**config.mk**
```make
export PLATFORM = asap7
export DESIGN_NAME = uart_rx_fifo
export DESIGN_NICKNAME = d
export VERILOG_FILES = /design/src/rtl/uart_rx_fifo.sv
export SDC_FILE = /design/constraint.sdc
export NUM_CORES = 1
export LEC_CHECK = 0
export BUFFER_PORTS_ARGS = -buffer_cell BUFx3_ASAP7_75t_R
export CAP_MARGIN = 40
export CELL_PAD_IN_SITES_DETAIL_PLACEMENT = 2
export CELL_PAD_IN_SITES_GLOBAL_PLACEMENT = 2
export CORE_ASPECT_RATIO = 0.7
export CORE_UTILIZATION = 45
export CORNER = TC
export DETAILED_ROUTE_END_ITERATION = 6
export PLACE_DENSITY_LB_ADDON = 0.1
export SLEW_MARGIN = 20
export SYNTH_ARGS = -nofsm -noshare
export SYNTH_HDL_FRONTEND = slang
export SYNTH_SLANG_ARGS = --single-unit
```
**constraint.sdc**
```tcl
# times in ps, capacitances in fF
create_clock -name clk -period 900 [get_ports clk]
set_clock_uncertainty 15 [all_clocks]
set_input_delay 90 -clock clk [delete_from_list [all_inputs] [get_ports clk]]
set_output_delay 90 -clock clk [all_outputs]
set_load 1 [all_outputs]
```
**src/rtl/uart_rx_fifo.sv**
```systemverilog
// Buffers bytes from the UART receiver in a circular FIFO with a show-ahead read port.
// Latency: a byte whose rx_ready is sampled in S_WAIT is on rd_data one cycle later, alongside the rx_reset_ready pulse.
// Backpressure: none toward the receiver; every byte is acknowledged, and a byte that meets a full FIFO is dropped and sets the sticky overflow flag.
module uart_rx_fifo #(
  parameter int WIDTH      = 8,
  parameter int DEPTH_LOG2 = 4
) (
  input  logic                  clk,
  input  logic                  reset,
  input  logic [WIDTH-1:0]      rx_data,
  input  logic                  rx_ready,
  output logic                  rx_reset_ready,
  input  logic                  rd_en,
  output logic [WIDTH-1:0]      rd_data,
  output logic                  empty,
  output logic                  full,
  output logic [DEPTH_LOG2:0]   count,
  output logic                  overflow,
  input  logic                  clr_overflow
);

  localparam int unsigned DEPTH = 2 ** DEPTH_LOG2;
  localparam logic [DEPTH_LOG2:0] FULL_CNT = DEPTH[DEPTH_LOG2:0];

  typedef enum logic [1:0] {
    S_WAIT,
    S_ACK,
    S_HOLD
  } cap_state_t;

  cap_state_t state, state_nxt;

  logic [WIDTH-1:0]      mem [DEPTH];
  logic [DEPTH_LOG2-1:0] wr_ptr;
  logic [DEPTH_LOG2-1:0] rd_ptr;
  logic                  wr_try;
  logic                  wr_do;
  logic                  pop;
  logic                  drop;

  // Status comes only from registered count, so no input reaches these outputs combinationally.
  assign empty   = (count == '0);
  assign full    = (count == FULL_CNT);
  assign rd_data = mem[rd_ptr];

  // A pop needs a stored entry; a byte landing in an empty FIFO cannot be popped the same cycle.
  assign pop    = rd_en && !empty;
  assign wr_try = (state == S_WAIT) && rx_ready;
  assign wr_do  = wr_try && (!full || pop);
  assign drop   = wr_try && full && !pop;

  always_ff @(posedge clk or posedge reset) begin
    if (reset) begin
      state <= S_WAIT;
    end else begin
      state <= state_nxt;
    end
  end

  // S_HOLD waits out the receiver's ready level so a late-dropping ready cannot cause a second write.
  always_comb begin
    state_nxt      = state;
    rx_reset_ready = 1'b0;
    case (state)
      S_WAIT: begin
        if (rx_ready) begin
          state_nxt = S_ACK;
        end
      end
      S_ACK: begin
        rx_reset_ready = 1'b1;
        state_nxt      = S_HOLD;
      end
      S_HOLD: begin
        if (!rx_ready) begin
          state_nxt = S_WAIT;
        end
      end
      default: begin
        state_nxt = S_WAIT;
      end
    endcase
  end

  always_ff @(posedge clk) begin
    if (wr_do) begin
      mem[wr_ptr] <= rx_data;
    end
  end

  always_ff @(posedge clk or posedge reset) begin
    if (reset) begin
      wr_ptr <= '0;
      rd_ptr <= '0;
    end else begin
      if (wr_do) begin
        wr_ptr <= wr_ptr + 1'b1;
      end
      if (pop) begin
        rd_ptr <= rd_ptr + 1'b1;
      end
    end
  end

  always_ff @(posedge clk or posedge reset) begin
    if (reset) begin
      count <= '0;
    end else begin
      case ({wr_do, pop})
        2'b10:   count <= count + 1'b1;
        2'b01:   count <= count - 1'b1;
        default: count <= count;
      endcase
    end
  end

  // A drop in the same cycle as a clear leaves the flag set.
  always_ff @(posedge clk or posedge reset) begin
    if (reset) begin
      overflow <= 1'b0;
    end else if (drop) begin
      overflow <= 1'b1;
    end else if (clr_overflow) begin
      overflow <= 1'b0;
    end
  end

endmodule

```
-- Yosys cells after proc, flatten, opt, wreduce, memory -nomap -nowiden
Memory sizes are Yosys's and may differ from the RTL's.
Cells that the tools add are included.
- register bits: 16
- latch bits: 0
- memory bits (writable): 128
- memory bits (read-only): 0
- input bits: 13
- output and inout bits: 17
- logic and storage cells: 40
- memories kept: 1
- memories (name ; words ; bits a word ; rd ports ; clocked after Yosys merged registers in ; write ports ; line ; RTL):
    mem ; 16 ; 8 ; 1 ; 0 ; 1 ; 33 ; logic [WIDTH-1:0] mem [DEPTH];
- add/sub/neg operators: 4
- multipliers: 0
- divide/modulo/power cells: 0
- magnitude comparators: 0
- eq/ne operators: 7
- shift operators: 0
- muxes and demuxes: 9
- bitwise gates (word level): 0
- reductions and logical operators: 14
- operators by type and width (operator ; count):
    case mux 5 bit (2 select lines) ; 1
    adder 4 x 1 -> 4 bit (second input constant) ; 2
    case mux 2 bit (3 select lines) ; 1
    adder 5 x 1 -> 5 bit (second input constant) ; 1
    equality test 5 bit (second input constant) ; 1
    logical AND 1 bit ; 5
    zero test 5 bit ; 1
    2-to-1 mux 1 bit ; 5
    subtractor 5 x 1 -> 5 bit (second input constant) ; 1
    equality test 2 x 1 -> 1 bit (second input constant) ; 2
    equality test 2 bit (second input constant) ; 2
    2-to-1 mux 2 bit ; 2
    != test 2 bit (second input constant) ; 2
    nonzero test 2 bit ; 2
    zero test 1 bit ; 3
    zero test 2 bit ; 1
    AND reduction 2 bit ; 1
    logical OR 1 bit ; 1

-- Logic depth before layout (Yosys ltp)
Gate-level depths: netlist (run 1).
- depth in word-level cells: 7
- mapped depth: 9
- gate-level depth less buffers: 9

-- Least setup slack after synthesis (run 1)
No wires, ideal clock.
- path kind: input -> register
- start: input port rx_ready
- end: register count[3]
- library setup time: 18.9 ps
- arrival time: 358.6 ps
- required time: 866.1 ps
- slack: 507.5 ps
- stages on the path: 9
- path buffers: 0
- cell sequence: NAND3x1 INVx1 AOI211x1 FAx1 INVx1 FAx1 AND2x2 AO21x1 XNOR2x2
- longest elaborated chain between the ends: 4
- elaborated cells between the ends (all ways): 6
- those cells by class: eq/ne: 2; mux: 1; reduce/logical: 3
- ends and longest elaborated chain (item ; line ; RTL):
    start, declared ; 11 ; input logic rx_ready,
    logical AND 1 bit * ; 48 ; assign wr_try = (state == S_WAIT) && rx_ready;
    logical AND 1 bit * ; 49 ; assign wr_do = wr_try && (!full || pop);
    equality test 2 x 1 -> 1 bit or equality test 2 bit (tied branches) ; 109 ; case ({wr_do, pop})
    case mux 5 bit (2 select lines) or nonzero test 2 bit (tied branches) ; n/a ;
    end signal, assigned ; 110 ; 2'b10: count <= count + 1'b1;
    end signal, assigned ; 111 ; 2'b01: count <= count - 1'b1;
    end signal, assigned ; 112 ; default: count <= count;
    end, declared ; 17 ; output logic [DEPTH_LOG2:0] count,
Mark *: on every way between the ends. The rest lies on a longest branch, timed or not.
A chain may end at the register's enable or synchronous reset.

-- Worst setup path in the final report (run 1)
- start: register rd_ptr[0]
- end: output port rd_data[4]
- longest elaborated chain between the ends: 1
- ends and longest elaborated chain (item ; line ; RTL):
    start, declared ; 35 ; logic [DEPTH_LOG2-1:0] rd_ptr;
    start signal, assigned ; 100 ; rd_ptr <= rd_ptr + 1'b1;
    memory (16 x 8 bit) ; n/a ;
    end, declared ; 14 ; output logic [WIDTH-1:0] rd_data,
Every way passes these cells.

==> results of run 1 <==
## final timing paths
| check | depth (start not counted) | slack, ps | endpoint |
|---|---|---|---|
| max reg2reg | 8 | 478 | count[3] |
| max in group asynchronous | 2 | 810 | rd_ptr[2] |
| max | 7 | 381 | rd_data[4] |
| min reg2reg | 1 | 47 | count[1] |
| min in group asynchronous | 2 | 23 | count[0] |
| min | 3 | 10 | overflow |
## where the power goes
group          total, W  switching (W)  internal (W)  leakage (nW)
sequential     0.000449      0.0000885      0.000360          31.8
clock          0.000186      0.0000732      0.000113          7.51
combinational  0.000493       0.000223      0.000270          43.9
## metal layers
layer / vias to the layer above / wire length, µm / track usage, % / part of all wire, %
M7: - / 0 / 0 / 0
M6: 0 / 0 / 0 / 0
M5: 0 / 41 / 2.31 / 1.7
M4: 38 / 128 / 2.32 / 5.4
M3: 242 / 1140 / 19.7 / 48
M2: 3923 / 1060 / 24.6 / 45
M1: 2596 / - / - / -
## cell usage in the layout, fill, tap and decap left out, drive strengths merged
| cell | Yosys | layout |
|---|---|---|
| BUF | 64 | 61 |
| AOI21 | 3 | 3 |
| OA21 | 49 | 49 |
| NOR2 | 99 | 99 |
| OR5 | 3 | 3 |
| TIEHI | 1 | 16 |
| NAND3 | 1 | 1 |
| XNOR2 | 8 | 8 |
| AND5 | 6 | 6 |
| OR3 | 18 | 18 |
| OAI21 | 9 | 9 |
| NAND2 | 94 | 94 |
| AND3 | 11 | 11 |
| DFFHQN | 128 | 128 |
| OR2 | 10 | 10 |
| INV | 77 | 80 |
| AND4 | 6 | 6 |
| OR4 | 2 | 2 |
| FA | 2 | 2 |
| OA211 | 56 | 56 |
| AO32 | 2 | 2 |
| AO21 | 119 | 119 |
| AOI211 | 1 | 1 |
| DFFASRHQN | 16 | 16 |
| AND2 | 5 | 5 |
## layout make-up
class                           instances  area, µm²  share of cell area (%)
Multi-Input combinational cell        504       49.1                    45.7
Clock inverter                          3      0.219                   0.204
Clock buffer                           29       5.04                    4.70
Tie cell                               16      0.700                   0.652
Inverter                               77       3.37                    3.14
Timing Repair Buffer                   32       2.86                    2.66
Sequential cell                       144       43.4                    40.4
Tap cell                               92       2.68                    2.50
## sequential cells by signal, summed over array words and instances (netlist names)
name,count
mem,128
count,5
rd_ptr,4
wr_ptr,4
state,2
overflow,1
## worst min-delay path, cell delays in order
cell and delay, ps:
BUFx3 12, INVx1 6, AO32x1 18
## cell usage after synthesis
cell type and n:
BUFx2 41, NAND2x1 94, AND4x1 5, DFFASRHQNx1 16, AO21x1 117, AOI211x1 1, AND3x1 11, NAND3x1 1
DFFHQNx1 128, OAI21x1 9, OA21x2 49, AOI21x1 3, AO21x2 2, OR3x1 18, OR4x1 2, NOR2x1 99
BUFx3 11, OR2x2 10, BUFx6f 8, TIEHIx1 1, AND2x2 5, AND4x2 1, AND5x1 1, AO32x1 2
BUFx4f 4, XNOR2x2 8, OR5x1 3, OA211x2 56, INVx1 77, AND5x2 5, FAx1 2
## stage by stage
| step | worst slack (ps) | total power, W | hold slack, ps | area [µm²] |
|---|---|---|---|---|
| after floorplan | 507 | 0.000871 | 44.2 | 102 |
| after global placement | 478 | 0.000934 | 47.0 | 102 |
| after detailed placement | 464 | 0.000945 | 47.7 | 102 |
| after CTS | 389 | 0.00113 | 7.63 | 107 |
| after global routing | 368 | 0.00117 | 5.93 | 107 |
| final | 381 | 0.00113 | 9.90 | 107 |
## cells by family after synthesis
group           count (synthesis)
simple gates                  255
compound gates                239
flops                         144
buf+inv                       141
xor+xnor                        8
fa+ha+maj                       2
other cells                     1
==> impl_results.md, run 1 <==
* Startpoint type of the worst setup path: flop
* Ports placed on the boundary at 30
* Worst slew pin tran at 219 ps
* Height of the die at 14.6 µm
* Simple-gate share of the synthesized area at 23.3%
* Avg WL per Cell at 2.64 µm
* Port-buffer cells at 29
* Final core utilization at 48.4%
* Critical path endpoint category: output port
* Final Hold Vio Count at 0
* Die outline area at 291 µm²
* Overall via count from detail_route at 6799
* Max incr delay on CP at 63 ps
* XOR/XNOR share of the synthesized area at 1.26%
* Clock buffer count from CTS at 17
* Min-Delay Path Class: in2reg
* Final wirelength at 2.37 mm
* Global-route wire length before repair at 3.60 mm
* CTS Sinks at 144
* Fin crit period at 519 ps
* Width of the chip at 20.0 µm
* Insertion delay of the later-clocked pin in the worst-skew pair at 86 ps
* Residual DRC count at 0
* Netlist area before placement at 102 µm²
* Peak supply drop at 2.42 mV
* Pre-antenna DRT Iters at 4
* Post-Route Setup TNS at 0 ps
* Main combinational cell family by area after synthesis: compound AO/OA/AOI/OAI gates
* Maximum frequency from static timing analysis at 1930 MHz
* Layout Nets at 807
* Fraction of the cycle the final worst path needs at 57.6%
* Initial detailed-routing violation count at 154
* Buffer levels on the longest clock path at 2
* DP Cell Count at 865
* Post-synthesis adder-cell area fraction at 0.402%
* Share of the synthesized area in the top cell type at 36.8%
* Initial Utilization at 45.7%
* Sequential fraction of the synthesis area at 42.7%
* Total number of yosys warnings at 1
* Largest net degree at the start of global routing at 106
* Post-synthesis sequential element count at 144
* Largest area contributor in the netlist: DFFHQNx1
* Final standard cell count with taps included and fillers excluded at 897
* Cell types with the largest area share after synthesis: DFFHQNx1, AO21x1, NOR2x1
* Number of global-route vias before repair at 6386
* Slowest cell on crit path: DFFASRHQNx1
* Final-report max-slew violation count at 0
* Start point of the worst min-delay path: clr_overflow
* Required time worst endpoint at 795 ps
* Number of buffers added to fix hold violations after cts at 0
* Average instance area after synthesis at 0.128 µm²
* Via density per instance at 7.58
* Most common cell on crit path: AO21x1
* Post-CTS clock slew at the launch and capture registers of the worst setup and hold paths at 16 ps
* Leak pwr at 83.1 nW
* Leftover overflow at the end of global routing at 0
* Placer's final routability congestion estimate at 0.584
* Remaining antenna violation count after routing at 0
* Peak fanout along the critical path at 105
* Kind of cell adding the most delay to the critical path: compound AO/OA/AOI/OAI gates
* CP bufs+invs at 2
* Number of max-cap violations at 0
* Reg-to-Reg Start: count[3]
* Std-Cell Rows at 46
* CORE AREA at 222 µm²
* Tot GR Track Use at 10.1%
* Start point of the critical path: rd_ptr[0]
* Number of distinct library cell variants in the gate-level netlist after synthesis at 31
* Worst Setup Path Type: reg2out
* Power density over cell area at 10500 mW/mm²
* Gate Count Post-Synth at 790
* TritonCTS clock tree: done
* Detailed-placement wirelength estimate at 1.59 mm
* Setup repair after global routing missed its margin: no
* H-tree depth at 4
* Area delta synth->final at 5.79%
* Critical path cell sequence: BUFx6f > NAND2x1 > OA211x2 > OA21x2 > AO21x1 > AO21x1 > BUFx3
* Remaining max-slew budget at the tightest pin at 31.5%
* Total inserted antenna cells at 0
* Master cell of the clock root buffer: BUFx4
* Filler instances at 1418
* Compound-cell area share of the yosys netlist at 23.4%
* Ratio of cells with drive above 1 in the final layout at 24.8%
* Number of buffers inserted to repair setup after CTS at 0
* Run status: completed
* Final setup violation count at 0
* Worst path arrival time at 414 ps
* Cts repair resizes at 0
No activity file was read; power rests on OpenSTA's default activity.
==> inputs of run 2 (changes only) <==
--- a/config.mk
+++ b/config.mk
@@ -10,7 +10,7 @@
 export CELL_PAD_IN_SITES_DETAIL_PLACEMENT = 2
 export CELL_PAD_IN_SITES_GLOBAL_PLACEMENT = 2
 export CORE_ASPECT_RATIO = 0.7
-export CORE_UTILIZATION = 45
+export CORE_UTILIZATION = 41
 export CORNER = TC
 export DETAILED_ROUTE_END_ITERATION = 6
 export PLACE_DENSITY_LB_ADDON = 0.1
==> constraint.sdc (replaced) <==
# times in ps, capacitances in fF
create_clock -name clk -period 510 [get_ports clk]
set_clock_uncertainty 15 [all_clocks]
set_input_delay 51 -clock clk [delete_from_list [all_inputs] [get_ports clk]]
set_output_delay 51 -clock clk [all_outputs]
set_load 1 [all_outputs]
==> run 2 against run 1 <==
  * Sequential cell count stayed put
  * Via count down 1.4%
  * Critical path type unchanged
  * Highest routed layer unchanged
  * Critical path depth fell by 1
  * Combinational power up 76%
  * Clock-buffer cell count is 3 lower
  * Non-clock buffer count grew 15
  * Sequential power is 74% higher
  * Sequential share of layout area decreased by 0.94 points
==> impl_results.md, run 2 (same netlist as run 1, synthesis figures left out) <==
* Master cell of the clock root buffer: BUFx4
* Die outline area at 316 µm²
* Buffer levels on the longest clock path at 2
* Worst path arrival time at 424 ps
* Setup repair after global routing missed its margin: no
* M3 wire length at 1.08 mm
* Layout Nets at 822
* Avg WL per Cell at 2.44 µm
* Number of max-cap violations at 0
* Global-route wire length before repair at 3.52 mm
* CORE AREA at 243 µm²
* Tot GR Track Use at 8.93%
* Post-CTS clock slew at the launch and capture registers of the worst setup and hold paths at 16 ps
* Number of global-route vias before repair at 6679
* Top Registers: mem (128), count (5)
* Worst slew pin tran at 248 ps
* Width of the chip at 20.8 µm
* Worst hold slack after final layout at 6.25 ps
* Ports placed on the boundary at 30
* Fraction of the cycle the final worst path needs at 96.1%
* Peak supply drop at 4.50 mV
* Worst Setup Path Type: reg2out
* Run status: completed
* Final wirelength at 2.24 mm
* Largest net degree at the start of global routing at 106
* Post-Place Setup Slack at 88.4 ps
* Final-report max-slew violation count at 0
* TritonCTS clock tree: done
* Leftover overflow at the end of global routing at 0
* Power density over cell area at 18500 mW/mm²
* Peak fanout along the critical path at 105
* Final setup violation count at 0
* Leak pwr at 86.3 nW
* Post-Route Setup TNS at 0 ps
* Placer's final routability congestion estimate at 0.532
* Critical path endpoint category: output port
* Kind of cell adding the most delay to the critical path: compound AO/OA/AOI/OAI gates
* Slowest cell on crit path: OA211x2
* Initial Utilization at 41.8%
* Largest register FFs at 128
* Final Hold Vio Count at 0
* Startpoint type of the worst setup path: flop
* Residual DRC count at 0
* Std-Cell Rows at 48
* Critical path cell sequence: BUFx6f > OA211x2 > OR3x1 > AND3x1 > AO21x1 > BUFx3
* Required time worst endpoint at 444 ps
* Port-buffer cells at 29
* Ratio of cells with drive above 1 in the final layout at 26.2%
* CTS Sinks at 144
* Height of the die at 15.2 µm
* Register with the most flip-flops: mem
* Number of buffers inserted to repair setup after CTS at 0
* Via density per instance at 7.32
* Area delta synth->final at 8.32%
* Detailed-placement wirelength estimate at 1.46 mm
* Detail Route M4 WL at 114 µm
* Remaining max-slew budget at the tightest pin at 22.4%
* Initial detailed-routing violation count at 148
* Min-Delay Path Class: in2reg
* Overall via count from detail_route at 6701
* Top library cells by usage in the layout, fill and taps aside: DFFHQNx1, AO21x1, NOR2x1
* Total inserted antenna cells at 0
* Fin crit period at 490 ps
* Remaining antenna violation count after routing at 0
* M2 wire length at 1.01 mm
* H-tree depth at 4
* Clock buffer count from CTS at 17
* Pre-antenna DRT Iters at 4
* Worst setup margin at 20.0 ps
* CP bufs+invs at 2
* Most common cell after layout, fill and taps aside: DFFHQNx1
* Maximum frequency from static timing analysis at 2040 MHz
* Max incr delay on CP at 76 ps
* Insertion delay of the later-clocked pin in the worst-skew pair at 85 ps
==> run 2: changes by cell type in the layout (fill, tap and decap cells not counted) <==
cell / before / now
BUFx10: 19 / 20
BUFx8: 0 / 2
BUFx4f: 1 / 0
INVx5: 0 / 1
BUFx3: 31 / 32
BUFx24: 1 / 3
INVx6: 0 / 1
BUFx2: 7 / 14
CKINVDCx5p33: 0 / 1
==> run 2: final timing paths <==
check	to	startpoint	slack (ps)	cells after the start
hold / removal	state[1]	rx_ready	6	4
hold reg to reg	count[1]	count[1]	47	1
setup / recovery	rd_data[0]	rd_ptr[0]	20	6
setup reg to reg	count[3]	count[3]	90	8
min in group asynchronous	state[1]	reset	18	4
max in group asynchronous	count[2]	reset	427	4
==> run 2: through the flow <==
stage | instance area, µm² | total power (W) | utilization (%) | cells
finish | 110 | 0.00204 | 45.3 | 916
global route | 110 | 0.00211 | 45.3 | 916
CTS | 110 | 0.00205 | 45.3 | 916
detailed placement | 102 | 0.00166 | 42.1 | 870
global placement | 102 | 0.00164 | 42.1 | 870
floorplan | 102 | 0.00154 | - | 805
==> run 2: what timing repair did <==
| action | in CTS | in global routing |
|---|---|---|
| gates resized for setup | 0 | 0 |
| hold buffers | 14 | 0 |
| endpoints found under the hold margin | 147 | 0 |
==> run 2: cell type report <==
cell class / count / area (µm²)
fill: 1483 / 133
multi-input combinational: 504 / 49.1
sequential: 144 / 43.4
clock buffer: 26 / 5.85
timing repair buffer: 47 / 3.97
inverter: 77 / 3.37
tap: 96 / 2.80
clock inverter: 6 / 0.758
tie: 16 / 0.700
==> run 2: per-layer routing <==
metal,up-vias,share of wire (%),GRT usage [%]
M2,3851,45,21.3
M4,33,5.1,2.57
M1,2626,-,-
M5,0,1.4,1.64
M7,-,0,0
M6,0,0,0
M3,191,48,17.8
==> run 2: power breakdown <==
group	switching [W]	total (W)	internal, W
registers	0.000147	0.000783	0.000635
clock network	0.000141	0.000388	0.000247
logic	0.000387	0.000867	0.000480
total	0.000675	0.00204	0.00136
==> run 2: worst register-to-register path, delay by kind of cell (launching register included) <==
family	cells	stage delay (ps)
adder cells (fa/ha/maj)	2	95
flip-flops	1	77
buffers and inverters	2	41
AO/OA/AOI/OAI	2	91
XOR/XNOR	1	28
AND/OR/NAND/NOR	1	57
==> inputs of run 3 (changes only) <==
--- a/config.mk
+++ b/config.mk
@@ -10,8 +10,9 @@
 export CELL_PAD_IN_SITES_DETAIL_PLACEMENT = 2
 export CELL_PAD_IN_SITES_GLOBAL_PLACEMENT = 2
 export CORE_ASPECT_RATIO = 0.7
-export CORE_UTILIZATION = 41
+export CORE_UTILIZATION = 43
 export CORNER = TC
+export CTS_BUF_LIST = BUFx8_ASAP7_75t_R
 export DETAILED_ROUTE_END_ITERATION = 6
 export PLACE_DENSITY_LB_ADDON = 0.1
 export SLEW_MARGIN = 20
==> run 3 against run 2 <==
  * Non-clock buffer count down 13
  * Design area down 2.8%
  * Largest cell class unchanged
  * Critical endpoint is now rd_data[7]
  * Hold slack worse by 0.45 ps
  * First-iteration DRC count down 20%
  * Routed wire length down 0.58%
  * Highest routed layer unchanged
==> impl_results.md, run 3 (same netlist as run 1, synthesis figures left out) <==
* Run status: completed
* Leftover overflow at the end of global routing at 0
* Startpoint type of the worst setup path: flop
* Detailed-placement wirelength estimate at 1.46 mm
* Final setup violation count at 0
* Residual DRC count at 0
* Width of the chip at 20.4 µm
* Busiest layer in global routing: M2
* Min-Delay Path Class: in2async
* Fraction of the cycle the final worst path needs at 92.5%
* Register with the most flip-flops: mem
* Power density over cell area at 18100 mW/mm²
* Required time worst endpoint at 444 ps
* Final wirelength at 2.22 mm
* Top Registers: mem (128), count (5)
* M3 GRT Util at 17.5%
* Tot GR Track Use at 9.21%
* H-tree depth at 4
* Number of buffers inserted to repair setup after CTS at 0
* Pre-antenna DRT Iters at 4
* Port-buffer cells at 29
* Area delta synth->final at 5.26%
* Height of the die at 14.9 µm
* Insertion delay of the later-clocked pin in the worst-skew pair at 63 ps
* Fin crit period at 472 ps
* Most common cell after layout, fill and taps aside: DFFHQNx1
* CORE AREA at 232 µm²
* M4 layer usage reported by global route at 2.67%
* Power after layout at 0.00193 W
* Worst Setup Path Type: reg2out
* M2 usage in global routing at 22.9%
* Die outline area at 302 µm²
* Clock buffer count from CTS at 17
* Placer's final routability congestion estimate at 0.574
* Number of buffers added to fix hold violations after cts at 1
* Final standard cell count with taps included and fillers excluded at 901
* Remaining max-slew budget at the tightest pin at 27.5%
* Initial detailed-routing violation count at 118
* Setup repair after global routing missed its margin: no
* Remaining antenna violation count after routing at 0
* CTS Sinks at 144
* TritonCTS clock tree: done
* Post-Route Setup TNS at 0 ps
* Ratio of cells with drive above 1 in the final layout at 24.8%
* Largest net degree at the start of global routing at 107
* Worst path arrival time at 406 ps
* Reg-to-Reg Start: count[3]
* Std-Cell Rows at 47
* Global-route wire length before repair at 3.48 mm
* Via density per instance at 7.32
* DP Cell Count at 868
* Final-report max-slew violation count at 0
* Maximum frequency from static timing analysis at 2120 MHz
* Worst slew pin tran at 232 ps
* Ports placed on the boundary at 30
* Total inserted antenna cells at 0
* Largest register FFs at 128
* Master cell of the clock root buffer: BUFx8
* Leak pwr at 81.7 nW
* Number of global-route vias before repair at 6551
* Top library cells by usage in the layout, fill and taps aside: DFFHQNx1, AO21x1, NOR2x1
* Final Hold Vio Count at 0
* Avg WL per Cell at 2.47 µm
* Critical path endpoint category: output port
* Initial Utilization at 43.7%
* Start point of the critical path: rd_ptr[0]
* Layout Nets at 809
* Peak fanout along the critical path at 106
* Overall via count from detail_route at 6596
* Buffer levels on the longest clock path at 2
* Post-CTS clock slew at the launch and capture registers of the worst setup and hold paths at 17 ps
* Cts repair resizes at 0
* Number of max-cap violations at 0
* Peak supply drop at 4.58 mV
[run 3: cell types whose count changed in the layout (fill, tap and decap cells not counted), sizes merged]
cell / previous run / this run
CKINVDC: 1 / 0
BUF: 73 / 55
INV: 82 / 88
[run 3: worst paths after layout]
path                                    to  slack (ps)  cells after the start
worst min-delay path              state[1]           6                      2
min in group clk                  overflow           9                      4
worst max-delay path            rd_data[7]          38                      6
worst max register to register    count[3]          92                      8
worst min register to register    count[1]          47                      1
max in group asynchronous        rd_ptr[0]         443                      2
[run 3: per-stage QoR]
stage	instance area (µm²)	setup WS (ps)	util, %	hold WS, ps
final	107	38.1	46.0	5.81
after detailed placement	102	90.8	44.0	47.2
after global placement	102	105	44.0	46.9
after CTS	107	57.5	46.0	3.25
after floorplan	102	120	-	44.2
after global routing	107	26.0	46.0	5.09
[run 3: area by class of cell]
| class | count | area (µm²) |
|---|---|---|
| repair buffers | 34 | 3.08 |
| fillers | 1492 | 125 |
| flip-flops and latches | 144 | 43.4 |
| clock inverters | 11 | 0.773 |
| clock buffers | 21 | 3.67 |
| inverters | 77 | 3.37 |
| well taps | 94 | 2.74 |
| multi-input cells | 504 | 49.1 |
| tie cells | 16 | 0.700 |
[run 3: metal layers]
metal,share of wire [%],wire length (µm)
M5,1.7,37
M7,0,0
M4,5.8,130
M6,0,0
M3,47,1040
M2,46,1010
[run 3: worst max-delay path, cell delays in order, from the launching register on]
cell and delay (ps):
DFFASRHQNx1 60, BUFx10 37, OA211x2 76, OR3x1 36, AND3x1 20, AO21x1 24, BUFx3 20
[run 3: where the power goes]
group	switching (W)	total (W)	internal [W]	leakage, nW
Clock	0.000129	0.000275	0.000146	5.81
Combinational	0.000396	0.000876	0.000480	44.1
Sequential	0.000147	0.000782	0.000635	31.8
Total	0.000672	0.00193	0.00126	81.7
